### src/rtl/mem_stage_pkg.sv
// mem_stage_pkg: shared state encoding, register-source codes and M/W record types
package mem_stage_pkg;
   typedef enum logic {MS_IDLE, MS_WAIT} ms_state_e;
   typedef enum logic [1:0] {RS_ALU, RS_MEM, RS_PC, RS_SPEC} reg_src_e;
   localparam int TIMEOUT_DEF = 64;
   typedef struct packed {
      logic [15:0] instr, read_data, alu_out, pc_inc, spec_ops;
      logic [1:0]  reg_src;
      logic        reg_write;
      logic [2:0]  write_reg;
      logic        halt, err;
   } mw_t;
   typedef struct packed {
      logic        wr;
      logic [15:0] addr, wdata;
   } req_t;
endpackage

### src/rtl/mem_stage_if.sv
// mem_stage_if: variable-latency data-memory request/done handshake
interface mem_stage_if;
   logic        mem_req, mem_wr, mem_done;
   logic [15:0] mem_addr, mem_wdata, mem_rdata;
   modport master(output mem_req, mem_wr, mem_addr, mem_wdata, input mem_done, mem_rdata);
   modport slave(input mem_req, mem_wr, mem_addr, mem_wdata, output mem_done, mem_rdata);
endinterface

### src/rtl/mem_stage_mw_pipe.sv
// mw_pipe: M/W pipeline register bank, loads whenever the stage is not stalled
module mw_pipe import mem_stage_pkg::*; (
   input  logic clk,
   input  logic rst,
   input  logic en,
   input  mw_t  d,
   output mw_t  q
);
   always_ff @(posedge clk or negedge rst)
      if (!rst) q <= '0;
      else if (en) q <= d;
endmodule

### src/rtl/mem_stage.sv
// mem_stage: memory stage with request FSM, wait timeout, alignment check and M/W register
module mem_stage import mem_stage_pkg::*; #(
   parameter int TIMEOUT = TIMEOUT_DEF
) (
   input  logic        clk,
   input  logic        rst,
   input  logic [15:0] XM_instr,
   input  logic [15:0] XM_aluOut,
   input  logic [15:0] XM_writeData,
   input  logic [15:0] XM_pc_inc,
   input  logic [15:0] XM_specOps,
   input  logic        XM_memRead,
   input  logic        XM_memWrite,
   input  logic [1:0]  XM_regSrc,
   input  logic        XM_regWrite,
   input  logic [2:0]  XM_writeReg,
   input  logic        XM_halt,
   mem_stage_if.master mem,
   output logic        stall,
   output logic [15:0] MW_instr,
   output logic [15:0] MW_readData,
   output logic [15:0] MW_aluOut,
   output logic [15:0] MW_pc_inc,
   output logic [15:0] MW_specOps,
   output logic [1:0]  MW_regSrc,
   output logic        MW_regWrite,
   output logic [2:0]  MW_writeReg,
   output logic        MW_halt,
   output logic        MW_err
);
   localparam int CW = $clog2(TIMEOUT);
   ms_state_e state_q, state_d;
   logic [CW-1:0] cnt_q, cnt_d;
   req_t req_q, req_d, xm_req, cur_req;
   mw_t pl_q, pl_d, xm, cur, mw_d, mw_q;
   logic waiting, access, unaligned, timeout, req;
   always_comb begin
      xm = '{instr: XM_instr, read_data: 16'h0, alu_out: XM_aluOut, pc_inc: XM_pc_inc,
             spec_ops: XM_specOps, reg_src: XM_regSrc, reg_write: XM_regWrite,
             write_reg: XM_writeReg, halt: XM_halt, err: 1'b0};
      xm_req = '{wr: XM_memWrite, addr: XM_aluOut, wdata: XM_writeData};
      waiting = state_q == MS_WAIT;
      access = ~waiting & (XM_memRead | XM_memWrite);
      unaligned = access & XM_aluOut[0];
      // abort on the last allowed wait cycle so the request never sees TIMEOUT cycles
      timeout = waiting & ~mem.mem_done & (cnt_q == CW'(TIMEOUT - 2));
      req = rst & (waiting ? ~timeout : access & ~XM_aluOut[0]);
      stall = req & ~mem.mem_done;
      cur_req = waiting ? req_q : xm_req;
      cur = waiting ? pl_q : xm;
      mw_d = cur;
      mw_d.read_data = (req & mem.mem_done & ~cur_req.wr) ? mem.mem_rdata : 16'h0;
      mw_d.err = unaligned | timeout;
      mw_d.reg_write = cur.reg_write & ~(unaligned | timeout);
      state_d = stall ? MS_WAIT : MS_IDLE;
      cnt_d = waiting ? cnt_q + 1'b1 : '0;
      req_d = (stall & ~waiting) ? xm_req : req_q;
      pl_d = (stall & ~waiting) ? xm : pl_q;
   end
   always_ff @(posedge clk or negedge rst)
      if (!rst) begin
         state_q <= MS_IDLE;
         cnt_q <= '0;
         req_q <= '0;
         pl_q <= '0;
      end else begin
         state_q <= state_d;
         cnt_q <= cnt_d;
         req_q <= req_d;
         pl_q <= pl_d;
      end
   assign mem.mem_req = req;
   assign mem.mem_wr = cur_req.wr;
   assign mem.mem_addr = cur_req.addr;
   assign mem.mem_wdata = cur_req.wdata;
   mw_pipe u_mw (.clk(clk), .rst(rst), .en(~stall), .d(mw_d), .q(mw_q));
   assign MW_instr = mw_q.instr;
   assign MW_readData = mw_q.read_data;
   assign MW_aluOut = mw_q.alu_out;
   assign MW_pc_inc = mw_q.pc_inc;
   assign MW_specOps = mw_q.spec_ops;
   assign MW_regSrc = mw_q.reg_src;
   assign MW_regWrite = mw_q.reg_write;
   assign MW_writeReg = mw_q.write_reg;
   assign MW_halt = mw_q.halt;
   assign MW_err = mw_q.err;
endmodule

### src/flat_wrapper.sv
// flat-port wrapper written by rule: the top's interface ports become plain ports
module mem_stage_flat import mem_stage_pkg::*;
#(
   parameter int TIMEOUT = TIMEOUT_DEF
)
  (clk, rst, XM_instr, XM_aluOut, XM_writeData, XM_pc_inc, XM_specOps, XM_memRead, XM_memWrite, XM_regSrc, XM_regWrite, XM_writeReg, XM_halt, stall, MW_instr, MW_readData, MW_aluOut, MW_pc_inc, MW_specOps, MW_regSrc, MW_regWrite, MW_writeReg, MW_halt, MW_err, mem_mem_req, mem_mem_wr, mem_mem_addr, mem_mem_wdata, mem_mem_done, mem_mem_rdata);
  mem_stage_if mem_i ();
  input  logic clk;
  input  logic rst;
  input  logic [15:0] XM_instr;
  input  logic [15:0] XM_aluOut;
  input  logic [15:0] XM_writeData;
  input  logic [15:0] XM_pc_inc;
  input  logic [15:0] XM_specOps;
  input  logic XM_memRead;
  input  logic XM_memWrite;
  input  logic [1:0] XM_regSrc;
  input  logic XM_regWrite;
  input  logic [2:0] XM_writeReg;
  input  logic XM_halt;
  output logic stall;
  output logic [15:0] MW_instr;
  output logic [15:0] MW_readData;
  output logic [15:0] MW_aluOut;
  output logic [15:0] MW_pc_inc;
  output logic [15:0] MW_specOps;
  output logic [1:0] MW_regSrc;
  output logic MW_regWrite;
  output logic [2:0] MW_writeReg;
  output logic MW_halt;
  output logic MW_err;
  output wire logic [$bits(mem_i.mem_req)-1:0] mem_mem_req;
  output wire logic [$bits(mem_i.mem_wr)-1:0] mem_mem_wr;
  output wire logic [$bits(mem_i.mem_addr)-1:0] mem_mem_addr;
  output wire logic [$bits(mem_i.mem_wdata)-1:0] mem_mem_wdata;
  input wire logic [$bits(mem_i.mem_done)-1:0] mem_mem_done;
  input wire logic [$bits(mem_i.mem_rdata)-1:0] mem_mem_rdata;
  assign mem_mem_req = mem_i.mem_req;
  assign mem_mem_wr = mem_i.mem_wr;
  assign mem_mem_addr = mem_i.mem_addr;
  assign mem_mem_wdata = mem_i.mem_wdata;
  assign mem_i.mem_done = mem_mem_done;
  assign mem_i.mem_rdata = mem_mem_rdata;
  mem_stage #(.TIMEOUT(TIMEOUT)) u_core (.clk(clk), .rst(rst), .XM_instr(XM_instr), .XM_aluOut(XM_aluOut), .XM_writeData(XM_writeData), .XM_pc_inc(XM_pc_inc), .XM_specOps(XM_specOps), .XM_memRead(XM_memRead), .XM_memWrite(XM_memWrite), .XM_regSrc(XM_regSrc), .XM_regWrite(XM_regWrite), .XM_writeReg(XM_writeReg), .XM_halt(XM_halt), .mem(mem_i), .stall(stall), .MW_instr(MW_instr), .MW_readData(MW_readData), .MW_aluOut(MW_aluOut), .MW_pc_inc(MW_pc_inc), .MW_specOps(MW_specOps), .MW_regSrc(MW_regSrc), .MW_regWrite(MW_regWrite), .MW_writeReg(MW_writeReg), .MW_halt(MW_halt), .MW_err(MW_err));
endmodule
### config.mk
export PLATFORM = asap7
export DESIGN_NAME = mem_stage_flat
export DESIGN_NICKNAME = d
export VERILOG_FILES = /design/src/rtl/mem_stage_pkg.sv /design/src/rtl/mem_stage_if.sv /design/src/rtl/mem_stage_mw_pipe.sv /design/src/rtl/mem_stage.sv /design/src/flat_wrapper.sv
export SDC_FILE = /design/constraint.sdc
export NUM_CORES = 1
export LEC_CHECK = 0
export BUFFER_PORTS_ARGS = -buffer_cell BUFx2_ASAP7_75t_R
export CAP_MARGIN = 20
export CORE_UTILIZATION = 40
export CORNER = TC
export DETAILED_ROUTE_END_ITERATION = 10
export PLACE_DENSITY_LB_ADDON = 0.15
export SYNTH_ARGS = -nofsm -noshare
export SYNTH_HDL_FRONTEND = slang
export SYNTH_SLANG_ARGS = --single-unit
### constraint.sdc
# times in ps, capacitances in fF
create_clock -name clk -period 704 [get_ports clk]
set_input_delay 140.8 -clock clk [delete_from_list [all_inputs] [get_ports clk]]
set_output_delay 140.8 -clock clk [all_outputs]
set_load 5 [all_outputs]
==> results.sh, run 1 <==
export IMPL_grt_max_degree=128
export IMPL_io_buffer_count=230
export IMPL_min_path_type="register to register"
export IMPL_cts_tree="done"
export IMPL_vias=9523
export IMPL_syn2layout_area_growth_pct=21.3
export IMPL_routed_wl_mm=2.88
export IMPL_violations="slew limit"
export IMPL_crit_path_top_delay_cell="DFFASRHQNx1"
export IMPL_cp_required_ps=563
export IMPL_rows=68
export IMPL_r2r_end="u_core.u_mw.q[57]"
export IMPL_grt_pass1_wl_mm=4.56
export IMPL_pin_count=231
export IMPL_max_freq_mhz=1790
export IMPL_diodes=0
export IMPL_avgSynthCellArea_um2=0.152
export IMPL_cap_violations=0
export IMPL_die_h_um=20.6
export IMPL_place_hpwl_mm=1.87
export IMPL_ant_nets=0
export IMPL_drtPass1Iterations=3
export IMPL_drv_slew=27
export IMPL_tns_ps=0
export IMPL_synth_main_ff_cell="DFFASRHQNx1"
export IMPL_rr_worst_depth=5
export IMPL_syn_cell_area_um2=138
export IMPL_slew_limit_headroom_pct=-4.03
export IMPL_gp_congestion=0.538
export IMPL_cp_cell_sequence="BUFx6f > NOR2x1 > AO21x1 > BUFx2"
export IMPL_finalCriticalPeriod_ps=559
export IMPL_post_cts_resized=0
export IMPL_grt_pass1_vias=8695
export IMPL_r2r_slack_ps=233
export IMPL_cts_setup_buffers=0
export IMPL_final_common_cell="BUFx2"
export IMPL_rsz0062_at_grt="false"
export IMPL_synth_seq_area_share_pct=50.4
export IMPL_final_hold_viol_count=0
export IMPL_start_util_pct=40.5
export IMPL_die_area_um2=422
export IMPL_detail_route_wl_per_cell_um=2.04
export IMPL_insertion_delay_ps=87
export IMPL_pre_cts_slack_ps=241
export IMPL_syn_inst=908
export IMPL_timing_hold_worst_endpoint="u_core.u_mw.q[82]"
export IMPL_yosysUniqueCellTypes=28
export IMPL_drtIter0Drc=203
export IMPL_placedCellCount=1376
export IMPL_hold_depth=1
export IMPL_gr_usage_all_layers_pct=8.29
export IMPL_final_cells=1411
export IMPL_cts_root_buf="BUFx4"
export IMPL_cts_buffer_depth=2
export IMPL_synth_seq_cells=183
export IMPL_vias_per_cell=6.75
export IMPL_finalNetCount=1370
export IMPL_vdd_ir_drop_max_mv=1.71
export IMPL_cpPeakStageDelay_ps=121
export IMPL_setup_violations=0
export IMPL_ys_warn_count=1
export IMPL_drive_above_1_share_pct=23.1
export IMPL_finalCritPeriodShare_pct=79.4
export IMPL_reg2reg_from="u_core.state_q"
export IMPL_status="finished with violations"
export IMPL_numCtsBuffers=17
export IMPL_clk_pin_slew_worst_paths_ps=17
export IMPL_clock_sinks=183
export IMPL_drcViolationCount=0
export IMPL_fin_skew_ps=5.82
export IMPL_core_um2=340
export IMPL_gr_total_overflow=0
export IMPL_p_leak_uw=0.101
export IMPL_setup_ws_ps=145
export IMPL_cp_max_fo=90
export IMPL_cp_arrival_ps=418
export IMPL_hold_buffers=0
export IMPL_end_kind="output pin"
export IMPL_final_cell_mix="BUFx2 (229), DFFASRHQNx1 (183), TIEHIx1 (183)"
export IMPL_worst_pin_slew_ps=333
export IMPL_cp_start_kind="register"
export IMPL_hold_path_startpoint="u_core.u_mw.q[82]"
export IMPL_synthArstFlopShare_pct=100
export IMPL_power_density_mw_per_mm2=4930
export IMPL_criticalPathCategory="register to output pin"
export IMPL_htree_levels=4
export IMPL_die_width_um=20.6
-- report_power, final --
group | internal [uW] | switching [uW] | leakage, uW | total [uW]
clock network | 142 | 116 | 0.00777 | 258
logic | 89.7 | 122 | 0.0619 | 211
registers | 312 | 42.5 | 0.0314 | 355
-- through the flow --
step	power, uW	utilization (%)	hold slack (ps)	cell area [um2]
3_5_place_dp	571	47.1	58.2	160
3_3_place_gp	570	47.1	57.8	160
4_1_cts	830	48.7	57.1	166
5_1_grt	851	49.1	54.3	167
6_report	824	49.1	57.0	167
2_1_floorplan	519	-	56.2	146
-- area by class of cell --
cell class	instances	area (um2)
fill	1785	173
sequential	183	69.4
multi-input combinational	540	56.6
timing repair buffer	243	19.5
tie	183	8.00
clock buffer	24	4.71
inverter	94	4.14
tap	136	3.97
clock inverter	8	0.685
-- per-layer routing --
layer	vias up	GRT usage, %	part of all wire (%)	wire length, um
M3	489	15.0	45	1300
M5	0	3.57	5.4	155
M4	135	2.62	7.7	221
M2	5374	19.9	42	1210
M6	0	0	0	0
M7	-	0	0	0
M1	3525	-	-	-
-- worst max-delay path: cells and delay by family, from the launching register on --
kind | cells | cell delay (ps)
compound gates | 1 | 28
buf+inv | 2 | 88
flops | 1 | 121
simple gates | 1 | 36
-- state kept, by name, indices dropped and copies added (netlist names) --
signal          count
u_core.u_mw.q      88
u_core.pl_q        55
u_core.req_q       33
u_core.cnt_q        6
u_core.state_q      1
-- how the worst max path moves through the flow --
stage / from / endpoint / slack, ps / depth (start not counted)
global placement: rst / u_core.u_mw.q[83] / 245 / 5
CTS: u_core.state_q / mem_mem_addr[15] / 160 / 4
floorplan: mem_mem_done / mem_mem_req / 245 / 5
detailed placement: rst / u_core.u_mw.q[60] / 241 / 5
finish: u_core.state_q / mem_mem_wdata[11] / 145 / 4
global route: u_core.state_q / mem_mem_addr[15] / 131 / 4
-- cells by family after synthesis --
kind of cell	count (synthesis)	synth area share, %
AOI/OAI and AO/OA	338	28.1
and+or+nand+nor	201	12.9
buffers and inverters	184	8.47
DFF	183	50.4
xor gates and xnor gates	1	0.116
other	1	0.0318
-- cells in the mapped netlist, types with 5 or more instances --
cell	count	share of area [%]
AO22x1	8	0.76
AO21x1	175	11
AOI211x1	69	8.8
AOI21x1	71	6.0
INVx1	93	3.0
AND3x1	5	0.32
BUFx4f	11	0.93
BUFx2	58	3.1
DFFASRHQNx1	183	50
BUFx3	18	1.1
NAND2x1	6	0.38
NOR2x1	175	11
AO22x2	8	0.85
Note: power is estimated with default switching activity, not from simulation.
==> run 2, diff against run 1 <==
Clock period 704 ps to 550 ps, I/O delays scaled along.
==> run 2 against run 1 <==
Net effect: the flow now finishes without violations; non-clock buffer count is the same; clock-buffer cell count up 4; sequential power up 28%; combinational power up 28%; via count increased by 0.33%; routed wire length increased by 1.7%; clock skew increased by 0.83 ps; largest cell class unchanged.
==> results.sh, run 2 (synthesis gave the netlist of run 1 again) <==
export IMPL_drtPass1Iterations=4
export IMPL_cap_violations=0
export IMPL_pre_cts_slack_ps=154
export IMPL_die_area_um2=422
export IMPL_pin_count=231
export IMPL_cts_root_buf="BUFx4"
export IMPL_place_hpwl_mm=1.89
export IMPL_largest_reg_flops=88
export IMPL_gr_total_overflow=0
export IMPL_setup_ws_ps=124
export IMPL_final_hold_viol_count=0
export IMPL_fin_util_pct=49.1
export IMPL_rr_worst_depth=7
export IMPL_reg2reg_from="u_core.state_q"
export IMPL_holdWs_ps=20.2
export IMPL_gp_congestion=0.544
export IMPL_grt_max_degree=246
export IMPL_combPwrFrac_pct=25.5
export IMPL_vias_per_cell=6.78
export IMPL_cp_start_kind="register"
export IMPL_cts_setup_buffers=0
export IMPL_gr_usage_all_layers_pct=8.49
export IMPL_end_kind="output pin"
export IMPL_top_register="u_core.u_mw.q"
export IMPL_drtIter0Drc=235
export IMPL_final_cells=1410
export IMPL_final_cell_mix="BUFx2 (231), DFFASRHQNx1 (183), TIEHIx1 (183)"
export IMPL_drv_slew=0
export IMPL_diodes=0
export IMPL_grt_pass1_vias=8872
export IMPL_p_int_uw=711
export IMPL_cp_cell_sequence="BUFx3 > OA21x2 > AND4x1 > AO21x2 > BUFx2"
export IMPL_clock_sinks=183
export IMPL_insertion_delay_ps=88
export IMPL_die_width_um=20.6
export IMPL_ant_nets=0
export IMPL_finalNetCount=1370
export IMPL_fin_skew_ps=6.65
export IMPL_io_buffer_count=230
export IMPL_crit_path_top_delay_cell="DFFASRHQNx1"
export IMPL_max_freq_mhz=2350
export IMPL_finalCritPeriodShare_pct=77.4
export IMPL_final_common_cell="BUFx2"
export IMPL_cp_max_fo=11
export IMPL_power_frac_seq_pct=42.6
export IMPL_die_h_um=20.6
export IMPL_r2r_end="u_core.u_mw.q[73]"
export IMPL_clk_pin_slew_worst_paths_ps=17
export IMPL_status="completed"
export IMPL_rsz0062_at_grt="false"
export IMPL_slew_limit_headroom_pct=19.1
export IMPL_r2r_slack_ps=142
export IMPL_criticalPathCategory="register to output pin"
export IMPL_tns_ps=0
export IMPL_finalCriticalPeriod_ps=426
export IMPL_power_density_mw_per_mm2=6370
export IMPL_rows=68
export IMPL_post_cts_resized=0
export IMPL_cts_buffer_depth=2
export IMPL_cpPeakStageDelay_ps=63
export IMPL_vias=9554
export IMPL_start_util_pct=40.5
export IMPL_detail_route_wl_per_cell_um=2.08
export IMPL_core_um2=340
export IMPL_p_sw_uw=352
export IMPL_reg_top3="u_core.u_mw.q x88, u_core.pl_q x55, u_core.req_q x33"
export IMPL_grt_pass1_wl_mm=4.66
export IMPL_setup_violations=0
export IMPL_p_sw_share_pct=33.1
export IMPL_vdd_ir_drop_max_mv=2.14
export IMPL_cts_tree="done"
export IMPL_drive_above_1_share_pct=23.0
export IMPL_critical_path_n_buffers_inverters=2
export IMPL_numCtsBuffers=17
export IMPL_cp_top_family="buffers and inverters"
export IMPL_syn2layout_area_growth_pct=21.2
export IMPL_routed_wl_mm=2.93
export IMPL_cp_required_ps=440
export IMPL_worst_pin_slew_ps=259
export IMPL_p_leak_uw=0.101
export IMPL_placedCellCount=1377
export IMPL_min_path_type="input port to asynchronous set/reset pin"
export IMPL_drcViolationCount=0
export IMPL_htree_levels=4
export IMPL_cp_arrival_ps=316
export IMPL_hold_buffers=0
export IMPL_power_frac_clock_pct=31.8
-- run 2: cell types whose count changed in the layout (fill, tap and decap cells not counted) --
| cell | delta |
|---|---|
| BUFx10 | +1 |
| BUFx3 | +2 |
| INVx4 | -4 |
| BUFx2 | +2 |
| INVx3 | -1 |
| BUFx6f | -1 |
-- run 2: power groups by stage --
stage | clock, uW | combinational, uW | sequential (uW)
after floorplan | 0 | 209 | 455
after global placement | 0 | 269 | 460
after detailed placement | 0 | 271 | 461
after CTS | 345 | 272 | 454
after global routing | 357 | 287 | 457
final | 338 | 271 | 453
-- run 2: worst max-delay path by stage --
stage / start / end / slack, ps / depth (start not counted)
6_report: u_core.state_q / stall / 124 / 5
5_1_grt: u_core.state_q / stall / 110 / 5
4_1_cts: u_core.state_q / stall / 119 / 5
3_5_place_dp: XM_memWrite / u_core.u_mw.q[64] / 154 / 6
3_3_place_gp: XM_memWrite / u_core.u_mw.q[62] / 158 / 6
2_1_floorplan: mem_mem_done / mem_mem_req / 152 / 5
-- run 2: final cells by class --
class                           count  area, um2
Multi-Input combinational cell    540       56.6
Tap cell                          136       3.97
Tie cell                          183       8.00
Clock inverter                      3      0.262
Clock buffer                       28       5.26
Timing Repair Buffer              243       19.3
Sequential cell                   183       69.4
Fill cell                        1833        173
Inverter                           94       4.14
-- run 2: metrics by stage --
step / total power (uW) / cell area [um2]
final: 1060 / 167
after global placement: 730 / 161
after floorplan: 664 / 146
after CTS: 1070 / 166
after global routing: 1100 / 167
after detailed placement: 732 / 161
-- run 2: worst register-to-register path, stage by stage (launching register included) --
cell and delay (ps):
DFFASRHQNx1 63, BUFx3 37, OA21x2 33, AND4x1 43, BUFx24 34, BUFx24 39, AOI211x1 114, AOI21x1 20
-- run 2: layer usage --
metal | vias to the layer above | wire (um) | GRT usage, %
M2 | 5380 | 1200 | 20.3
M3 | 513 | 1350 | 15.7
M4 | 137 | 242 | 2.88
M7 | - | 0 | 0
M6 | 0 | 0 | 0
M1 | 3524 | - | -
M5 | 0 | 137 | 3.18
